### src/rtl/noc_switch_pkg.sv
// -----------------------------------------------------------------------------
// noc_switch_pkg
// Shared definitions for the NoC switch output demultiplexer:
//   FLIT_WIDTH  default flit width in bits
//   MAX_OUT     widest route-select vector onehot_lsb() accepts
//   onehot_lsb  lowest-set-bit one-hot mask of a route-select vector
//   clog2       ceiling log2, used for FIFO pointer sizing
// -----------------------------------------------------------------------------
package noc_switch_pkg;

  localparam int FLIT_WIDTH = 32;
  localparam int MAX_OUT    = 32;

  // x & -x isolates the lowest set bit; an all-zero vector stays all-zero.
  function automatic logic [MAX_OUT-1:0] onehot_lsb(input logic [MAX_OUT-1:0] vec);
    return vec & (~vec + MAX_OUT'(1));
  endfunction

  function automatic int clog2(input int value);
    int r;
    r = 0;
    for (int i = 0; i < 31; i++) begin
      if ((longint'(1) << i) < longint'(value)) r = i + 1;
    end
    return r;
  endfunction

endpackage

### src/rtl/demux_fifo.sv
// -----------------------------------------------------------------------------
// demux_fifo
// Single-clock FIFO buffering the flits bound for one output channel.
// Ports:
//   clk, rst_n   clock, asynchronous active-low reset
//   push         write push_data (ignored while full)
//   push_data    flit to store
//   pop          drop the head entry (ignored while empty)
//   full, empty  occupancy flags from registered pointers
//   head_data    oldest stored flit (stale content while empty)
// Pointers carry one extra wrap bit so all DEPTH slots are usable.
// -----------------------------------------------------------------------------
module demux_fifo
  import noc_switch_pkg::*;
#(
  parameter int WIDTH = FLIT_WIDTH,
  parameter int DEPTH = 2
) (
  input  logic             clk,
  input  logic             rst_n,
  input  logic             push,
  input  logic [WIDTH-1:0] push_data,
  input  logic             pop,
  output logic             full,
  output logic             empty,
  output logic [WIDTH-1:0] head_data
);

  localparam int AW = clog2(DEPTH);
  localparam int PW = AW + 1;

  logic [PW-1:0]    wr_ptr_q, wr_ptr_d;
  logic [PW-1:0]    rd_ptr_q, rd_ptr_d;
  logic [WIDTH-1:0] mem_q [DEPTH];
  logic             do_push, do_pop;

  // Same slot index with differing wrap bits means the writer lapped the reader.
  assign empty = (wr_ptr_q == rd_ptr_q);
  assign full  = (wr_ptr_q[PW-1] != rd_ptr_q[PW-1]) &&
                 (wr_ptr_q[AW-1:0] == rd_ptr_q[AW-1:0]);

  assign do_push   = push && !full;
  assign do_pop    = pop && !empty;
  assign head_data = mem_q[rd_ptr_q[AW-1:0]];

  // NOTE: every always_comb output gets a default first so no path leaves it unassigned (no latch).
  always_comb begin
    wr_ptr_d = wr_ptr_q;
    rd_ptr_d = rd_ptr_q;
    if (do_push) wr_ptr_d = wr_ptr_q + PW'(1);
    if (do_pop)  rd_ptr_d = rd_ptr_q + PW'(1);
  end

  // NOTE: sequential state uses non-blocking assignments so all flops sample pre-edge values.
  always_ff @(posedge clk or negedge rst_n) begin
    if (!rst_n) begin
      wr_ptr_q <= '0;
      rd_ptr_q <= '0;
    end else begin
      wr_ptr_q <= wr_ptr_d;
      rd_ptr_q <= rd_ptr_d;
    end
  end

  // NOTE: storage is not reset; empty pointers make its content unobservable after reset.
  always_ff @(posedge clk) begin
    if (do_push) mem_q[wr_ptr_q[AW-1:0]] <= push_data;
  end

endmodule

### src/rtl/switch_demux_buf.sv
// -----------------------------------------------------------------------------
// switch_demux_buf
// Routes one flit stream to one of NUM_OUT output channels through a small
// per-output FIFO, so a stalled output never blocks flits for other outputs.
// Ports:
//   clk, rst_n   clock, asynchronous active-low reset
//   in_valid     input flit valid
//   in_ready     input accepts the flit (registered FIFO state + in_sel only)
//   in_data      input flit
//   in_sel       one-hot route select; lowest set bit wins, zero = discard
//   out_valid    per-output flit valid
//   out_ready    per-output consumer ready
//   out_data     flattened, channel i at [i*WIDTH +: WIDTH], zero when idle
//   drop_cnt     saturating count of discarded flits (DEMUX_DROP_CNT_EN only)
// Optional feature macro: DEMUX_DROP_CNT_EN.
// NUM_OUT is limited to MAX_OUT.
// -----------------------------------------------------------------------------
module switch_demux_buf
  import noc_switch_pkg::*;
#(
  parameter int WIDTH   = FLIT_WIDTH,
  parameter int NUM_OUT = 5,
  parameter int DEPTH   = 2
) (
  input  logic                     clk,
  input  logic                     rst_n,
  input  logic                     in_valid,
  output logic                     in_ready,
  input  logic [WIDTH-1:0]         in_data,
  input  logic [NUM_OUT-1:0]       in_sel,
  output logic [NUM_OUT-1:0]       out_valid,
  input  logic [NUM_OUT-1:0]       out_ready,
  output logic [NUM_OUT*WIDTH-1:0] out_data
`ifdef DEMUX_DROP_CNT_EN
  ,
  output logic [15:0]              drop_cnt
`endif
);

  logic [MAX_OUT-1:0] sel_ext, sel_oh_full;
  logic [NUM_OUT-1:0] sel_oh;
  logic               no_route;
  logic               accept;
  logic [NUM_OUT-1:0] fifo_full, fifo_empty, push, pop;
  logic [WIDTH-1:0]   head [NUM_OUT];

  assign sel_ext     = MAX_OUT'(in_sel);
  assign sel_oh_full = onehot_lsb(sel_ext);
  assign sel_oh      = sel_oh_full[NUM_OUT-1:0];
  assign no_route    = ~|sel_oh_full;

  // Ready looks only at the target FIFO's registered full flag, never at
  // out_ready, so no combinational path runs from consumers to the producer.
  // Held low during reset even though the FIFOs read as empty then.
  assign in_ready = rst_n && (no_route || !(|(sel_oh & fifo_full)));
  assign accept   = in_valid && in_ready;

  assign push      = accept ? sel_oh : '0;
  assign out_valid = ~fifo_empty;
  assign pop       = out_valid & out_ready;

  for (genvar g = 0; g < NUM_OUT; g++) begin : g_out
    demux_fifo #(
      .WIDTH (WIDTH),
      .DEPTH (DEPTH)
    ) u_fifo (
      .clk       (clk),
      .rst_n     (rst_n),
      .push      (push[g]),
      .push_data (in_data),
      .pop       (pop[g]),
      .full      (fifo_full[g]),
      .empty     (fifo_empty[g]),
      .head_data (head[g])
    );
  end

  // Idle channels drive zero rather than stale FIFO content.
  always_comb begin
    out_data = '0;
    for (int i = 0; i < NUM_OUT; i++) begin
      if (!fifo_empty[i]) out_data[i*WIDTH +: WIDTH] = head[i];
    end
  end

`ifdef DEMUX_DROP_CNT_EN
  logic [15:0] drop_cnt_q, drop_cnt_d;

  always_comb begin
    drop_cnt_d = drop_cnt_q;
    if (accept && no_route && (drop_cnt_q != 16'hFFFF)) drop_cnt_d = drop_cnt_q + 16'd1;
  end

  always_ff @(posedge clk or negedge rst_n) begin
    if (!rst_n) drop_cnt_q <= '0;
    else        drop_cnt_q <= drop_cnt_d;
  end

  assign drop_cnt = drop_cnt_q;
`endif

endmodule

### config.mk
export PLATFORM = asap7
export DESIGN_NAME = switch_demux_buf
export DESIGN_NICKNAME = d
export VERILOG_FILES = /design/src/rtl/noc_switch_pkg.sv /design/src/rtl/demux_fifo.sv /design/src/rtl/switch_demux_buf.sv
export SDC_FILE = /design/constraint.sdc
export NUM_CORES = 1
export LEC_CHECK = 0
export BUFFER_PORTS_ARGS = -buffer_cell BUFx2_ASAP7_75t_R
export CAP_MARGIN = 20
export CORE_MARGIN = 1.2
export CORE_UTILIZATION = 64
export CORNER = BC
export DETAILED_ROUTE_END_ITERATION = 8
export PLACE_DENSITY = 0.88
export SYNTH_ARGS = -nofsm -noshare
export SYNTH_HDL_FRONTEND = slang
export SYNTH_SLANG_ARGS = --single-unit
### constraint.sdc
# times in ps, capacitances in fF
create_clock -name clk -period 560 [get_ports clk]
set_input_delay 112 -clock clk [delete_from_list [all_inputs] [get_ports clk]]
set_output_delay 112 -clock clk [all_outputs]
set_load 5 [all_outputs]
### asap7_excerpts/config.mk
# Some lines of asap7/config.mk
# A value set with ?= is a default, which the design's own settings replace.
export DONT_USE_CELLS          = *x1p*_ASAP7* *xp*_ASAP7*
export DONT_USE_CELLS          += SDF* ICG*
export IO_PLACER_H             ?= M4
export IO_PLACER_V             ?= M5
export MIN_ROUTING_LAYER       ?= M2
export MIN_CLK_ROUTING_LAYER   ?= M4
export MAX_ROUTING_LAYER       ?= M7
### asap7_excerpts/tech.lef
# Some lines of asap7/lef/asap7_tech_1x_201209.lef
LAYER M1
  TYPE ROUTING ;
  DIRECTION VERTICAL ;
  PITCH 0.036 ;
  WIDTH 0.018 ;
END M1
LAYER M2
  TYPE ROUTING ;
  DIRECTION HORIZONTAL ;
  WIDTH 0.018 ;
  PITCH 0.045 0.036 ;
END M2
LAYER M3
  TYPE ROUTING ;
  DIRECTION VERTICAL ;
  PITCH 0.036 ;
  WIDTH 0.018 ;
END M3
LAYER M4
  TYPE ROUTING ;
  DIRECTION HORIZONTAL ;
  PITCH 0.048 ;
  WIDTH 0.024 ;
END M4
LAYER M5
  TYPE ROUTING ;
  DIRECTION VERTICAL ;
  PITCH 0.048 ;
  WIDTH 0.024 ;
END M5
LAYER M6
  TYPE ROUTING ;
  DIRECTION HORIZONTAL ;
  PITCH 0.064 ;
  WIDTH 0.032 ;
END M6
LAYER M7
  TYPE ROUTING ;
  DIRECTION VERTICAL ;
  PITCH 0.064 ;
  WIDTH 0.032 ;
  TYPE ROUTING ;
  DIRECTION VERTICAL ;
END M7
# Some lines of asap7/lef/asap7sc7p5t_28_R_1x_220121a.lef
SITE asap7sc7p5t
  CLASS CORE ;
  SIZE 0.054 BY 0.270 ;
END asap7sc7p5t
### asap7_excerpts/setRC.tcl
# Some lines of asap7/setRC.tcl
# kohm/um and fF/um, for estimates until the routed wires are extracted.
set_layer_rc -layer M2 -resistance 4.62311E-02 -capacitance 1.84542E-01
set_layer_rc -layer M3 -resistance 3.63251E-02 -capacitance 1.53955E-01
set_layer_rc -layer M4 -resistance 2.03083E-02 -capacitance 1.89434E-01
set_layer_rc -layer M5 -resistance 1.93005E-02 -capacitance 1.71593E-01
set_layer_rc -layer M6 -resistance 1.18619E-02 -capacitance 1.76146E-01
set_layer_rc -layer M7 -resistance 1.25311E-02 -capacitance 1.47030E-01
set_wire_rc -signal -resistance 3.23151E-02 -capacitance 1.73323E-01
set_wire_rc -clock -resistance 5.13971E-02 -capacitance 1.44549E-01
### asap7_excerpts/cells.lib
/* Excerpt of the cell library that the flow read, with its values unchanged. Cells: for some kinds
   of gate, the type with the most instances after synthesis (run 1). It also covers part of the
   worst setup path after synthesis (run 1). Some of that path's arcs have their delay table, with
   only the index points near the path's slews and loads. The other tables are samples, cut to their
   first index points. Units and nominal conditions, the same in each file, are given once.
   Everything else is left out. */
/* asap7/lib/NLDM/asap7sc7p5t_AO_RVT_FF_nldm_211120.lib.gz */
library (asap7sc7p5t_AO_RVT_FF_nldm_211120) {
  delay_model : table_lookup;
  capacitive_load_unit (1,ff);
  leakage_power_unit : "1pW";
  time_unit : "1ps";
  voltage_unit : "1V";
  nom_temperature : 0;
  nom_voltage : 0.77;
  operating_conditions (PVT_0P77V_0C) {
    process : 1;
    temperature : 0;
    voltage : 0.77;
  }
  cell (AO21x2_ASAP7_75t_R) {
    area : 0.10206;
    leakage_power () {
      value : 117.924;
    }
    pin (Y) {
      direction : output;
      function : "(A1 * A2) + (B)";
    }
    pin (A1) {
      direction : input;
      capacitance : 0.619635;
    }
    pin (A2) {
      direction : input;
      capacitance : 0.635558;
    }
    pin (B) {
      direction : input;
      capacitance : 0.635811;
    }
  }
}
/* asap7/lib/NLDM/asap7sc7p5t_INVBUF_RVT_FF_nldm_220122.lib.gz */
library (asap7sc7p5t_INVBUF_RVT_FF_nldm_211120) {
  lu_table_template (delay_template_7x7_x1) {
    variable_1 : input_net_transition;
    variable_2 : total_output_net_capacitance;
  }
  cell (BUFx3_ASAP7_75t_R) {
    area : 0.08748;
    pin (Y) {
      direction : output;
      function : "A";
      timing () {
        related_pin : "A";
        timing_sense : positive_unate;
        timing_type : combinational;
        cell_fall (delay_template_7x7_x1) {
          index_1 ("10, 20");
          index_2 ("5.76, 11.52");
          values ( \
            "18.1104, 22.91", \
            "21.196, 26.0084" \
          );
        }
      }
    }
    pin (A) {
      direction : input;
      capacitance : 0.693513;
    }
  }
  cell (BUFx4f_ASAP7_75t_R) {
    area : 0.11664;
    pin (Y) {
      direction : output;
      function : "A";
      timing () {
        related_pin : "A";
        timing_sense : positive_unate;
        timing_type : combinational;
        cell_fall (delay_template_7x7_x1) {
          index_1 ("5, 10, 20, 40");
          index_2 ("5.76, 11.52, 23.04");
          values ( \
            "15.0062, 18.7808, 25.7411", \
            "16.6978, 20.4654, 27.4395", \
            "19.7144, 23.497, 30.4303", \
            "24.4244, 28.3201, 35.3996" \
          );
        }
      }
    }
    pin (A) {
      direction : input;
      capacitance : 1.08995;
    }
  }
  cell (BUFx6f_ASAP7_75t_R) {
    area : 0.1458;
    pin (Y) {
      direction : output;
      function : "A";
      timing () {
        related_pin : "A";
        timing_sense : positive_unate;
        timing_type : combinational;
        cell_fall (delay_template_7x7_x1) {
          index_1 ("5, 10");
          index_2 ("2.88, 5.76, 11.52");
          values ( \
            "11.6621, 13.293, 16.0337", \
            "13.3651, 14.9841, 17.745" \
          );
        }
      }
    }
    pin (A) {
      direction : input;
      capacitance : 1.33316;
    }
  }
  cell (INVx1_ASAP7_75t_R) {
    area : 0.04374;
    leakage_power () {
      value : 32.6162;
    }
    pin (Y) {
      direction : output;
      function : "!A";
    }
    pin (A) {
      direction : input;
      capacitance : 0.683716;
    }
  }
}
/* asap7/lib/NLDM/asap7sc7p5t_SIMPLE_RVT_FF_nldm_211120.lib.gz */
library (asap7sc7p5t_SIMPLE_RVT_FF_nldm_250407) {
  lu_table_template (delay_template_7x7) {
    variable_1 : input_net_transition;
    variable_2 : total_output_net_capacitance;
  }
  power_lut_template (power_template_7x7) {
    variable_1 : input_transition_time;
    variable_2 : total_output_net_capacitance;
  }
  cell (AND3x1_ASAP7_75t_R) {
    area : 0.08748;
    cell_leakage_power : 64.4823;
    leakage_power () {
      value : 64.4823;
    }
    pin (Y) {
      direction : output;
      function : "(A * B * C)";
      timing () {
        related_pin : "C";
        timing_sense : positive_unate;
        timing_type : combinational;
        cell_fall (delay_template_7x7) {
          index_1 ("10, 20");
          index_2 ("1.44, 2.88, 5.76");
          values ( \
            "15.0537, 18.5917, 25.3606", \
            "17.9579, 21.5274, 28.2997" \
          );
        }
      }
      internal_power () {
        related_pin : "C";
        rise_power (power_template_7x7) {
          index_1 ("5, 10, 20");
          index_2 ("0.72, 1.44, 2.88");
          values ( \
            "0.362125, 0.371959, 0.383826", \
            "0.351447, 0.361175, 0.373079", \
            "0.34154, 0.347904, 0.358508" \
          );
        }
      }
    }
    pin (A) {
      direction : input;
      capacitance : 0.653322;
    }
    pin (B) {
      direction : input;
      capacitance : 0.612447;
    }
    pin (C) {
      direction : input;
      capacitance : 0.645417;
    }
  }
  cell (NAND2x1_ASAP7_75t_R) {
    area : 0.08748;
    cell_leakage_power : 73.0228;
    leakage_power () {
      value : 73.0228;
    }
    pin (Y) {
      direction : output;
      function : "(!A) + (!B)";
    }
    pin (A) {
      direction : input;
      capacitance : 1.07898;
    }
    pin (B) {
      direction : input;
      capacitance : 1.08055;
    }
  }
  cell (OR5x1_ASAP7_75t_R) {
    area : 0.11664;
    pin (Y) {
      direction : output;
      function : "(A) + (B) + (C) + (D) + (E)";
      timing () {
        related_pin : "E";
        timing_sense : positive_unate;
        timing_type : combinational;
        cell_fall (delay_template_7x7) {
          index_1 ("5, 10, 20, 40");
          index_2 ("0.72, 1.44, 2.88");
          values ( \
            "31.5083, 34.6834, 39.835", \
            "32.3439, 35.5111, 40.6736", \
            "33.7983, 36.968, 42.1233", \
            "36.176, 39.3605, 44.5211" \
          );
        }
      }
    }
    pin (A) {
      direction : input;
      capacitance : 0.56734;
    }
    pin (B) {
      direction : input;
      capacitance : 0.522478;
    }
    pin (C) {
      direction : input;
      capacitance : 0.520474;
    }
    pin (D) {
      direction : input;
      capacitance : 0.52088;
    }
    pin (E) {
      direction : input;
      capacitance : 0.561649;
    }
  }
}
/* asap7/lib/NLDM/asap7sc7p5t_SEQ_RVT_FF_nldm_220123.lib */
library (asap7sc7p5t_SEQ_RVT_FF_nldm_220123) {
  power_lut_template (passive_power_template_7x1) {
    variable_1 : input_transition_time;
  }
  cell (DFFHQNx1_ASAP7_75t_R) {
    area : 0.2916;
    leakage_power () {
      value : 150.698;
    }
    pin (QN) {
      direction : output;
      function : "IQN";
    }
    pin (CLK) {
      direction : input;
      capacitance : 0.52201;
      internal_power () {
        when : "(!D * !QN)";
        fall_power (passive_power_template_7x1) {
          index_1 ("5, 10, 20");
          values ( \
            "0.729938, 0.724046, 0.718802" \
          );
        }
      }
    }
    pin (D) {
      direction : input;
      capacitance : 0.62135;
    }
    ff (IQN,IQNN) {
      clocked_on : "CLK";
      next_state : "!D";
    }
  }
}
; ---- Word-level counts from Yosys, hierarchy flattened
; Memories as Yosys holds them, arrays and structs flattened.
; Index checks and enable logic that the tools add are counted.
[op_classes]
n_eq_ne = 15
addsub = 11
reduce_logical = 32
bitwise = 5
muxes = 16
[ops]
columns = cell, count
row1 = 32-bit two-way mux, 5
row2 = "32-bit by 1-bit adder with 32-bit output, second input constant", 1
row3 = 5-bit by 32-bit AND with 32-bit output, 1
row4 = 5-bit NOT with 32-bit output, 1
row5 = 32-bit OR reduction, 1
row6 = "2-bit by 1-bit adder with 2-bit output, second input constant", 10
row7 = 1-bit logical AND, 17
row8 = 1-bit logical NOT, 12
row9 = 5-bit AND, 2
row10 = 2-bit == test, 5
row11 = 1-bit two-way mux, 10
row12 = 1-bit == test, 5
row13 = 5-bit two-way mux, 1
row14 = 1-bit != test, 5
row15 = 5-bit NOT, 1
row16 = 5-bit OR reduction, 1
row17 = 1-bit logical OR, 1
[totals]
ramBits = 320
register_bits = 20
out_inout_bits = 166
in_bits = 45
wordCells = 94
mem_count = 5
[memory_table]
columns = name, words, word_bits, read_ports, rd_clocked_by_memory_dff, write_ports, line_no
row1 = g_out[0].u_fifo.mem_q, 2, 32, 1, 0, 1, demux_fifo.sv:34  ; logic [WIDTH-1:0] mem_q [DEPTH];
row2 = g_out[1].u_fifo.mem_q, 2, 32, 1, 0, 1, demux_fifo.sv:34
row3 = g_out[2].u_fifo.mem_q, 2, 32, 1, 0, 1, demux_fifo.sv:34
row4 = g_out[3].u_fifo.mem_q, 2, 32, 1, 0, 1, demux_fifo.sv:34
row5 = g_out[4].u_fifo.mem_q, 2, 32, 1, 0, 1, demux_fifo.sv:34

; ---- Depth between registers and ports, before layout
; Gate-level depths: netlist (run 1).
[logic_depth]
ltp_word = 13
mapped_depth = 9
ltp_nobuf = 5

; ---- By module
; A second synthesis (run 1) with hierarchy kept.
[hier_totals]
hier_cells = 1981
area_unflattened_um2 = 260.807
[by_module_without_submodules]
columns = mod, seq_area_each_um2, cells_per_inst, area_per_inst_um2, n_inst
row1 = demux_fifo, 20.179, 354, 48.493, 5
row2 = switch_demux_buf, 0.000, 211, 18.342, 1

; ---- Least setup slack after synthesis (run 1)
; Ideal clock, no wire load.
[synth_path]
path_kind = in2out
start = in in_sel[1]
end = out in_ready
arrival_ps = 272.1
path_stages = 8
slack_ps = 175.9
n_path_buf = 4
path_cell_list = BUFx4f OR3x1 OR5x1 AND4x1 BUFx6f BUFx4f BUFx3 AND3x1
[synth_via]
elab_chain_cells = 8
[synth_rtl]
columns = item, line_no
row1 = "start, declared", switch_demux_buf.sv:30  ; input logic [NUM_OUT-1:0] in_sel,
row2 = 5-bit NOT with 32-bit output, noc_switch_pkg.sv:16  ; return vec & (~vec + MAX_OUT'(1));
row3 = 32-bit by 1-bit adder with 32-bit output, noc_switch_pkg.sv:16
row4 = 5-bit by 32-bit AND with 32-bit output *, noc_switch_pkg.sv:16
row5 = 5-bit AND, switch_demux_buf.sv:55  ; assign in_ready = rst_n && (no_route || !(|(sel_oh & fifo_full)));
row6 = 5-bit OR reduction, switch_demux_buf.sv:55
row7 = 1-bit logical NOT, switch_demux_buf.sv:55
row8 = 1-bit logical OR *, switch_demux_buf.sv:55
row9 = 1-bit logical AND *, switch_demux_buf.sv:55
row10 = "end, declared", switch_demux_buf.sv:28  ; output logic in_ready,
; Mark *: on every way between the ends. The rest lies on a longest branch, timed or not.

; ---- Final worst setup path (run 1)
[layout_path]
start = in in_sel[0]
end = reg g_out[4].u_fifo.wr_ptr_q[1]
[layout_via]
elab_chain_cells = 11
[layout_rtl]
columns = item, line_no
row1 = 5-bit NOT with 32-bit output, noc_switch_pkg.sv:16
row2 = 32-bit by 1-bit adder with 32-bit output, noc_switch_pkg.sv:16
row3 = 5-bit by 32-bit AND with 32-bit output *, noc_switch_pkg.sv:16
row4 = 5-bit AND, switch_demux_buf.sv:55
row5 = 5-bit OR reduction, switch_demux_buf.sv:55
row6 = 1-bit logical NOT, switch_demux_buf.sv:55
row7 = 1-bit logical OR, switch_demux_buf.sv:55
row8 = 1-bit logical AND, switch_demux_buf.sv:55
row9 = 1-bit logical AND, switch_demux_buf.sv:56  ; assign accept = in_valid && in_ready;
row10 = 5-bit two-way mux *, switch_demux_buf.sv:58  ; assign push = accept ? sel_oh : '0;
row11 = 1-bit logical AND *, demux_fifo.sv:42  ; assign do_push = push && !full;
row12 = "end signal, assigned", demux_fifo.sv:60  ; wr_ptr_q <= wr_ptr_d;
row13 = "end, declared", demux_fifo.sv:32  ; logic [PW-1:0] wr_ptr_q, wr_ptr_d;
; Marks and branches as above.
; A chain may end at the register's enable or synchronous reset.

; ---- Cells and area after synthesis (run 1), for the excerpt's cell types
[synth_cell_usage]
columns = lib_cell, count, total_area_um2
row1 = INVx1, 337, 14.740
row2 = DFFHQNx1, 320, 93.312
row3 = AND3x1, 271, 23.707
row4 = AO21x2, 180, 18.371
row5 = NAND2x1, 167, 14.609
row6 = BUFx3, 33, 2.887
row7 = BUFx6f, 26, 3.791
row8 = BUFx4f, 3, 0.350
row9 = OR5x1, 3, 0.350
row10 = other types (19), 573, 63.277
row11 = all cells, 1913, 235.394

; ---- Slew, load and delay along the worst setup path after synthesis (run 1)
; Ideal clock, no wire load.
[synth_path_start]
path_kind = in2out
port_arrival_ps = 112.0
[synth_path_arcs]
columns = lib_cell, arc, edges, input_transition_ps, load_cap_fF, arc_delay_ps
row1 = BUFx4f, A -> Y, fall -> fall, 0.0, 6.01, 13.5
row2 = OR3x1, A -> Y, fall -> fall, 10.8, 1.75, 22.9
row3 = OR5x1, E -> Y, fall -> fall, 13.6, 0.60, 32.4
row4 = AND4x1, B -> Y, fall -> fall, 10.7, 1.33, 14.5
row5 = BUFx6f, A -> Y, fall -> fall, 9.2, 8.44, 16.0
row6 = BUFx4f, A -> Y, fall -> fall, 10.6, 6.59, 17.4
row7 = BUFx3, A -> Y, fall -> fall, 11.5, 6.14, 18.9
row8 = AND3x1, C -> Y, fall -> fall, 13.4, 5.00, 24.6
[synth_path_end]
arrival_ps = 272.1
required_time_ps = 448.0
slack_ps = 175.9

==> impl_results.md, run 1 <==
- DRT iter0 DRCs: 553
- Reg area: roughly 100 um^2
- Net Sw Frac: 39.1%
- Sequential fraction of the synthesis area: between 40% and 50%
- IO Pins: roughly 210
- Worst-path cell chain: BUFx2, OR3x1, OR5x1, AND4x2, BUFx6f, NAND2x2, XOR2x2
- Core box area: roughly 360 um^2
- Final net count: ~2.1k
- Routed len/inst: about 2.3 um
- Multi-input combinational cell area: ~100 um^2
- Setup_tns: 0 ps
- DRT antenna net count: 0
- Post-detail-place hpwl: between 3 and 4 mm
- Final Max Slew Viols: 23
- Number of buffers created by CTS: 39
- Failing checks: max-slew violations
- CTS root buffer: BUFx4
- CP endpoint kind: flip-flop
- PwrDens: between 20000 and 25000 mW/mm^2
- Area of placed instances: 241 um^2
- Vias in the first global route: ~15k
- Total design power: ~5.3 mW
- Final core occ: slightly below 70%
- Post-Syn Area: around 240 um^2
- Fraction of layout cells with a size suffix above 1: 36.4%
- H-tree depth: 2
- Via count: 17.0k
- Post-CTS Setup Bufs: 0
- RSZ-0062 raised after global routing: false
- DRT Pass-1 Iters: 4
- Reg2Reg Depth: 6
- Clock Power Share: about 14%
- GRT Resource Usage Total: about an eighth
- Clock tree sinks: 340
- Max_slew headroom: -3.13%
- Post-CTS Hold Fix Bufs: 0
- Post-route setup slack: roughly 90 ps
- Worst Path Required: 614 ps
- M3 Wirelength: between 2 and 3 mm
- P_sw: roughly 2.1 mW
- Global-route wire length before repair: between 7 and 8 mm
- Worst Tran Pin Value: around 330 ps
- Critical Path Max Stage Delay: 112 ps
- Endpoints failing hold: 0
- Mapped Avg Cell Area: approximately 0.12 um^2
- Final period util: 84.0%
- Finished Cell Area: 251 um^2
- Maxcap violations: 0
- Worst skew pair latency: just over 70 ps
- Part of the power in combinational logic: 53.8%
- R2R setup slack: approximately 98 ps
- DR WL M4: between 600 and 700 um
- Syn Inst Count: 1913
- Pre-CTS setup slack: 134 ps
- Seq cells post-synth: 340
- Internal power: approximately 3.3 mW
- PortBufs: 210
- Part of the power in registers: roughly a third
- CP max FO: 114
- Total wire length: around 5 mm
- Hold WC Path Type: flip-flop to flip-flop
- Cell Rows: 70
- WP data arrival: 525 ps
- Netlist cell types: 28
- Syn. warnings: 1
- Startpoint Class: input pin
- Clk slew on worst S/H paths: ~12 ps
- M2 Wirelength: about 1.7 mm
- Number of stages on the worst hold path: 2
- DRC: 0
- Chip width: around 22 um
- Leakage: between 150 and 200 nW
- Vias per inst: roughly 7.8
- Final Setup Violations: 0
- Syn-to-layout area delta: 6.63%
- Final Non-Filler Cells: ~2.2k
- Status: complete, but fails checks
- CP Class: input pin to flip-flop
- Largest net degree at the start of global routing: roughly 120
- Die height: roughly 22 um
- Filler cells: 1844
- Gr ovfl total: 0
- Post-CTS sizing: 0
- Starting Density: around 65%
- Final RePlAce weighted congestion: ~0.57
- Final Skew: approximately 5.2 ps
- Worst VDD drop: between 5 and 6 mV
- Final min period: 470 ps
- Max Fclk: 2.13 GHz
- CP max stage cell: NAND2x2
- CTS tree: built
- Placed instance count: about 2.1k
- ANT cells: 0
- Maximum clock insertion buffer count: 3
- WHS: between 40 and 50 ps
- Die area: 466 um^2
## final timing paths
check / start / to
setup / recovery: in_sel[0] / g_out[4].u_fifo.wr_ptr_q[1]
hold / removal: g_out[0].u_fifo.mem_q[0][1] / g_out[0].u_fifo.mem_q[0][1]
setup reg to reg: g_out[2].u_fifo.wr_ptr_q[0] / g_out[4].u_fifo.wr_ptr_q[1]
hold reg to reg: g_out[0].u_fifo.mem_q[0][1] / g_out[0].u_fifo.mem_q[0][1]
max in group asynchronous: rst_n / g_out[3].u_fifo.rd_ptr_q[0]
min in group asynchronous: rst_n / g_out[2].u_fifo.wr_ptr_q[1]
## cell usage in the layout, fill, tap and decap left out, types with 2 or more instances in the layout
cell and instances:
INVx1 333, DFFHQNx1 320, AND3x1 271, BUFx2 230
AO21x2 180, NAND2x1 167, OA211x2 160, AO21x1 108
OA21x2 64, BUFx8 36, OR3x1 34, DFFASRHQNx1 20
TIEHIx1 20, XNOR2x2 19, BUFx3 15, XOR2x2 13
NAND2x2 7, NOR2x1 7, BUFx4f 7, AND4x1 5
AOI21x1 5, BUFx4 5, INVx2 4, AND5x1 4
OR4x1 3, OR5x1 3, AND2x2 2, BUFx6f 2
## metal layers
| metal | share of wire [%] | GRT usage (%) |
|---|---|---|
| M2 | 34 | 29.7 |
| M3 | 49 | 26.6 |
| M4 | 13 | 3.40 |
| M5 | 3.5 | 2.89 |
| M6 | 0 | 0 |
| M7 | 0 | 0 |
## synthesized netlist by cell type
library cell / instances / area, um^2
BUFx6f: 26 / 3.79
NAND2x1: 167 / 14.6
AND3x1: 271 / 23.7
OR3x1: 34 / 2.97
AND4x1: 6 / 0.612
NAND2x2: 7 / 1.02
TIEHIx1: 1 / 0.0437
INVx1: 337 / 14.7
XOR2x2: 13 / 2.08
OR5x1: 3 / 0.350
AND2x2: 2 / 0.175
NOR2x1: 7 / 0.612
XNOR2x2: 19 / 3.05
AND5x1: 4 / 0.467
NOR3x1: 1 / 0.160
AOI21x1: 5 / 0.583
BUFx12f: 1 / 0.262
DFFASRHQNx1: 20 / 7.58
XNOR2x1: 1 / 0.175
BUFx4f: 3 / 0.350
BUFx3: 33 / 2.89
OR4x1: 3 / 0.306
DFFHQNx1: 320 / 93.3
BUFx2: 117 / 8.53
AO21x1: 108 / 9.45
OA211x2: 160 / 18.7
OA21x2: 64 / 6.53
AO21x2: 180 / 18.4
## power by group through the flow
stage               logic [mW]  clock network (mW)  registers [mW]
finish                    2.88               0.728            1.74
global route              2.98               0.758            1.76
CTS                       2.88               0.730            1.74
detailed placement        2.86                   0            1.77
global placement          2.85                   0            1.77
floorplan                 2.29                   0            1.75
## worst max-delay path: cells and delay by family
kind	cells	cell delay, ps
XOR/XNOR	1	48
AND/OR/NAND/NOR	4	211
buffers and inverters	2	50
## cells by family (layout without fill, tap and decap cells)
logic type / Yosys count / in the layout / synth area share, %
DFF: 340 / 340 / 42.9
AOI/OAI and AO/OA: 517 / 517 / 22.8
buffers and inverters: 517 / 633 / 13.0
and+or+nand+nor: 505 / 505 / 19.1
xor gates and xnor gates: 33 / 33 / 2.25
other: 1 / 20 / 0.0186
## flip-flops by register name, summed over array words and instances, names as in the netlist
signal                 count
g_out.u_fifo.wr_ptr_q     10
g_out.u_fifo.rd_ptr_q     10
g_out.u_fifo.mem_q       320
## layout make-up
| cell class | count | area share, % |
|---|---|---|
| clock buffers | 69 | 3.79 |
| flip-flops and latches | 340 | 40.2 |
| inverters | 337 | 5.90 |
| tie cells | 20 | 0.349 |
| well taps | 140 | 1.63 |
| multi-input cells | 1055 | 41.4 |
| repair buffers | 227 | 6.74 |
Power figures use the tool's default switching activity.
==> run 2, diff against run 1 <==
--- a/config.mk
+++ b/config.mk
@@ -8,10 +8,10 @@
 export BUFFER_PORTS_ARGS = -buffer_cell BUFx2_ASAP7_75t_R
 export CAP_MARGIN = 20
 export CORE_MARGIN = 1.2
-export CORE_UTILIZATION = 64
+export CORE_UTILIZATION = 59
 export CORNER = BC
 export DETAILED_ROUTE_END_ITERATION = 8
-export PLACE_DENSITY = 0.88
+export PLACE_DENSITY = 0.82
 export SYNTH_ARGS = -nofsm -noshare
 export SYNTH_HDL_FRONTEND = slang
 export SYNTH_SLANG_ARGS = --single-unit
==> constraint.sdc (replaced) <==
# times in ps, capacitances in fF
create_clock -name clk -period 445 [get_ports clk]
set_input_delay 89 -clock clk [delete_from_list [all_inputs] [get_ports clk]]
set_output_delay 89 -clock clk [all_outputs]
set_load 5 [all_outputs]
==> run 2 against run 1 <==
The run now ends clean. Global-route usage down 0.80 points. Sequential share of layout area is 0.22 points lower. First-iteration DRC count shrank 23%. Flip-flop and latch count unchanged. Via count up 0.52%. Clock power increased by 30%. Combinational power rose by 25%. Cell count up 0.73%. Largest cell class unchanged.
==> impl_results.md, run 2 (synthesis gave the netlist of run 1 again) <==
- Final period util: between 80% and 90%
- Setup_tns: 0 ps
- DRT Pass-1 Iters: 4
- Endpoints failing hold: 0
- CP endpoint kind: output port
- Multi-input combinational cell area: a little over 100 um^2
- Most common cell after layout, fill and taps aside: INVx1
- R2R Path Start: g_out[1].u_fifo.rd_ptr_q[0]
- ANT cells: 0
- Starting Density: 59.9%
- Reg2Reg Depth: 7
- Startpoint Class: flip-flop
- Fraction of layout cells with a size suffix above 1: a little under two fifths
- Status: finished clean
- Number of stages on the worst hold path: 3
- WHS: ~31 ps
- GRT Resource Usage Total: 12.1%
- Vias in the first global route: between 15k and 20k
- Post-CTS Setup Bufs: 0
- CTS root buffer: BUFx4
- CP max FO: 35
- Syn-to-layout area delta: 7.20%
- Routed len/inst: 2.36 um
- Post-detail-place hpwl: 3.43 mm
- Die area: approximately 500 um^2
- Maximum clock insertion buffer count: 3
- RSZ-0062 raised after global routing: false
- Post-CTS Hold Fix Bufs: 0
- Post-route setup slack: 47.9 ps
- CTS tree: built
- Clk slew on worst S/H paths: 12 ps
- Maxcap violations: 0
- Max_slew headroom: 40.4%
- Final min period: about 400 ps
- DRC: 0
- Cell Rows: 73
- Worst VDD drop: approximately 7.5 mV
- Total design power: just under 7 mW
- IO Pins: around 210
- Largest net degree at the start of global routing: between 100 and 150
- PortBufs: 210
- Leakage: approximately 150 nW
- Core box area: ~400 um^2
- Clock tree sinks: 340
- Commonest cells after routing, fill and taps aside: INVx1, DFFHQNx1, AND3x1
- Worst hold endpoint: g_out[2].u_fifo.rd_ptr_q[0]
- Worst hold start: out_ready[2]
- Final Max Slew Viols: 0
- Global-route wire length before repair: between 7 and 8 mm
- Via count: 17.1k
- Largest register FFs: 320
- Worst Tran Pin Value: ~190 ps
- Chip width: roughly 22 um
- WP data arrival: 308 ps
- DRT antenna net count: 0
- CP Class: flip-flop to output port
- Worst r2r dst: g_out[1].u_fifo.wr_ptr_q[1]
- R2R setup slack: 109 ps
- Worst-path cell chain: XNOR2x2, NAND2x1, OA211x2, BUFx2
- Reg area: 101 um^2
- Final net count: ~2.1k
- DRT iter0 DRCs: around 430
- PwrDens: between 20000 and 30000 mW/mm^2
- Vias per inst: just under 8
- Worst skew pair latency: about 74 ps
- Post-CTS sizing: 0
- Pre-CTS setup slack: between 70 and 80 ps
- Filler cells: slightly above 2k
- Final Skew: between 5 and 6 ps
- Final RePlAce weighted congestion: approximately 0.56
- Die height: roughly 22 um
- Gr ovfl total: 0
- Final Setup Violations: 0
- Max Fclk: ~2.5 GHz
- Total wire length: roughly 5.2 mm
- CP max stage cell: OA211x2
- Critical Path Max Stage Delay: 59 ps
- H-tree depth: 2
- Hold WC Path Type: input pin to flip-flop
- Worst Path Required: approximately 360 ps
- Number of buffers created by CTS: 40
- Final core occ: between 60% and 70%
[run 2: final cells by class]
cell class	instances	share of cell area [%]
Multi-Input combinational cell	1055	41.2
Sequential cell	340	40.0
Timing Repair Buffer	234	7.04
Inverter	337	5.86
Clock buffer	68	3.79
Tap cell	146	1.69
Tie cell	20	0.347
Clock inverter	4	0.116
[run 2: worst max-delay path: cells and delay by family, from the launching register on]
| family | cells | cell delay, ps |
|---|---|---|
| buf+inv | 1 | 21 |
| compound gates | 1 | 59 |
| xor+xnor | 1 | 29 |
| flops | 1 | 58 |
| simple gates | 1 | 47 |
[run 2: worst max path at each step]
stage                                 from                           to  slack [ps]  cells past startpoint
4_1_cts        g_out[1].u_fifo.rd_ptr_q[0]                 out_data[35]          53                      6
5_1_grt        g_out[2].u_fifo.rd_ptr_q[0]                 out_data[68]          40                      4
6_report       g_out[2].u_fifo.rd_ptr_q[0]                 out_data[68]          48                      4
3_3_place_gp                     in_sel[0]  g_out[1].u_fifo.wr_ptr_q[1]          79                      7
2_1_floorplan                    in_sel[1]                     in_ready         107                      8
3_5_place_dp                     in_sel[0]  g_out[1].u_fifo.wr_ptr_q[1]          77                      7
[run 2: layer usage]
metal	vias up	wire length (um)	track usage [%]
M1	6479	-	-
M2	9184	1880	27.8
M3	1218	2550	24.9
M4	193	602	3.29
M5	0	172	2.79
M6	0	0	0
M7	-	0	0
[run 2: report_power, final]
| part | switching, mW | leakage, nW | total (mW) | internal [mW] |
|---|---|---|---|---|
| logic | 1.97 | 93.2 | 3.59 | 1.62 |
| registers | 0.254 | 53.6 | 2.19 | 1.94 |
| clock network | 0.420 | 8.09 | 0.946 | 0.526 |
| total | 2.65 | 155 | 6.73 | 4.08 |
[run 2: metrics by stage]
stage,std cells,instance area (um^2)
6_report,2204,252
5_1_grt,2204,252
4_1_cts,2204,252
3_5_place_dp,2132,242
3_3_place_gp,2132,242
2_1_floorplan,1932,236
==> run 3, diff against run 2 <==
--- a/config.mk
+++ b/config.mk
@@ -8,10 +8,9 @@
 export BUFFER_PORTS_ARGS = -buffer_cell BUFx2_ASAP7_75t_R
 export CAP_MARGIN = 20
 export CORE_MARGIN = 1.2
-export CORE_UTILIZATION = 59
+export CORE_UTILIZATION = 32
 export CORNER = BC
 export DETAILED_ROUTE_END_ITERATION = 8
-export PLACE_DENSITY = 0.82
 export SYNTH_ARGS = -nofsm -noshare
 export SYNTH_HDL_FRONTEND = slang
 export SYNTH_SLANG_ARGS = --single-unit
==> constraint.sdc (replaced) <==
# times in ps, capacitances in fF
create_clock -name clk -period 370 [get_ports clk]
set_input_delay 74 -clock clk [delete_from_list [all_inputs] [get_ports clk]]
set_output_delay 74 -clock clk [all_outputs]
set_load 5 [all_outputs]
==> run 3 against run 2 <==
Clock skew up 2.5 ps. Sequential power increased by 20%. Non-clock buffer count rose by 17. Die area increased by 74%. Critical path depth rose by 1. Critical endpoint is now out_data[14].
==> impl_results.md, run 3 (synthesis gave the netlist of run 1 again) <==
- Worst hold endpoint: g_out[3].u_fifo.rd_ptr_q[0]
- WP data arrival: between 200 and 300 ps
- CTS root buffer: BUFx8
- Number of buffers created by CTS: 20
- Post-route setup slack: 16.2 ps
- Final core occ: between 30% and 40%
- DRT Pass-1 Iters: 4
- Die height: 29.5 um
- Fraction of layout cells with a size suffix above 1: roughly 36%
- IO Pins: 211
- RSZ-0062 raised after global routing: false
- Final Max Slew Viols: 0
- ANT cells: 0
- Final period util: 95.6%
- CP endpoint kind: output port
- GRT Resource Usage Total: ~8.4%
- Final Setup Violations: 0
- Clock tree sinks: 340
- Total design power: about 8 mW
- Starting Density: 32.6%
- CP Class: flip-flop to output port
- Total wire length: approximately 6.3 mm
- Hold WC Path Type: input pin to flip-flop
- Final min period: approximately 350 ps
- Leakage: ~160 nW
- Commonest cells after routing, fill and taps aside: INVx1, DFFHQNx1, AND3x1
- DRT iter0 DRCs: 410
- Maxcap violations: 0
- Startpoint Class: flip-flop
- Filler cells: roughly 3.5k
- Worst VDD drop: approximately 13 mV
- Most common cell after layout, fill and taps aside: INVx1
- DRC: 0
- Setup_tns: 0 ps
- Final RePlAce weighted congestion: 0.544
- Gr ovfl total: 0
- Final Skew: approximately 7.6 ps
- PwrDens: 31800 mW/mm^2
- Cell Rows: 99
- Post-detail-place hpwl: about 4.2 mm
- Via count: between 15k and 20k
- Core box area: a little over 700 um^2
- Number of stages on the worst hold path: 3
- Syn-to-layout area delta: 8.51%
- Reg2Reg Depth: 6
- Global-route wire length before repair: approximately 9.1 mm
- H-tree depth: 1
- Worst hold start: out_ready[3]
- Max_slew headroom: between 40% and 50%
- Worst r2r dst: g_out[0].u_fifo.mem_q[0][13]
- Clk slew on worst S/H paths: 14 ps
- CP max FO: 28
- R2R Path Start: g_out[2].u_fifo.rd_ptr_q[0]
- Pre-CTS setup slack: around 44 ps
- Chip width: between 20 and 30 um
- Max Fclk: 2.83 GHz
- Largest register FFs: 320
- Maximum clock insertion buffer count: 3
- Vias per inst: approximately 7.5
- Worst skew pair latency: 71 ps
- DRT antenna net count: 0
- Worst Path Required: between 200 and 300 ps
- Largest net degree at the start of global routing: 87
- Vias in the first global route: about 15k
- Routed len/inst: 2.77 um
- WHS: 20.0 ps
- Final net count: 2070
- Endpoints failing hold: 0
- CP Launch Point: g_out[0].u_fifo.rd_ptr_q[0]
- R2R setup slack: approximately 74 ps
- Die area: roughly 870 um^2
- PortBufs: 210
- Status: finished clean
- CTS tree: built
- Worst Tran Pin Value: roughly 180 ps
run 3: cell types whose count changed in the layout (fill, tap and decap cells not counted), moves of 2 or more:
cell	change
BUFx16f	+18
BUFx2	-10
BUFx8	-33
BUFx12	-2
BUFx4f	-5
BUFx6f	+6
INVx3	-2
BUFx3	+9
BUFx4	-4
run 3: metal layers:
| layer | GRT usage [%] | up-vias | part of all wire [%] | wire (um) |
|---|---|---|---|---|
| M7 | 0 | - | 0 | 0 |
| M6 | 0 | 0 | 0 | 0 |
| M5 | 1.21 | 2 | 2.5 | 159 |
| M4 | 2.02 | 149 | 9.1 | 574 |
| M3 | 16.7 | 1012 | 47 | 2970 |
| M2 | 20.7 | 9527 | 41 | 2620 |
| M1 | - | 6458 | - | - |
run 3: timing repair:
action                     CTS  global route
setup endpoints to repair    1            13
cloned                       0             0
pin swaps                    0             0
resized for setup            1             4
hold buffers                 0             0
setup buffers                0             1
hold endpoints to repair     0             0
run 3: worst max-delay path by stage:
stage and endpoint:
6_report out_data[14], 5_1_grt out_data[14], 4_1_cts out_data[40], 3_5_place_dp g_out[2].u_fifo.wr_ptr_q[1], 3_3_place_gp g_out[2].u_fifo.wr_ptr_q[1], 2_1_floorplan in_ready
run 3: final cells by class:
class | instances | area, um^2 | area share (%)
multi-input cells | 1055 | 104 | 40.7
flip-flops and latches | 340 | 101 | 39.5
repair buffers | 251 | 19.6 | 7.69
inverters | 337 | 14.8 | 5.79
clock buffers | 32 | 7.71 | 3.02
well taps | 248 | 7.23 | 2.83
tie cells | 20 | 0.875 | 0.342
clock inverters | 4 | 0.306 | 0.120
run 3: critical path, cell delays in order (launching register included):
cell	delay (ps)
DFFASRHQNx1	59
INVx2	46
BUFx6f	35
NAND2x1	8
OA211x2	28
BUFx2	21
run 3: per-stage QoR:
stage / cells / area (um^2)
2_1_floorplan: 1932 / 236
3_3_place_gp: 2250 / 247
3_5_place_dp: 2250 / 247
4_1_cts: 2286 / 255
5_1_grt: 2287 / 255
6_report: 2287 / 255
run 3: power by group:
group,internal (mW),switching (mW)
Combinational,1.95,2.45
Sequential,2.33,0.303
Clock,0.578,0.509
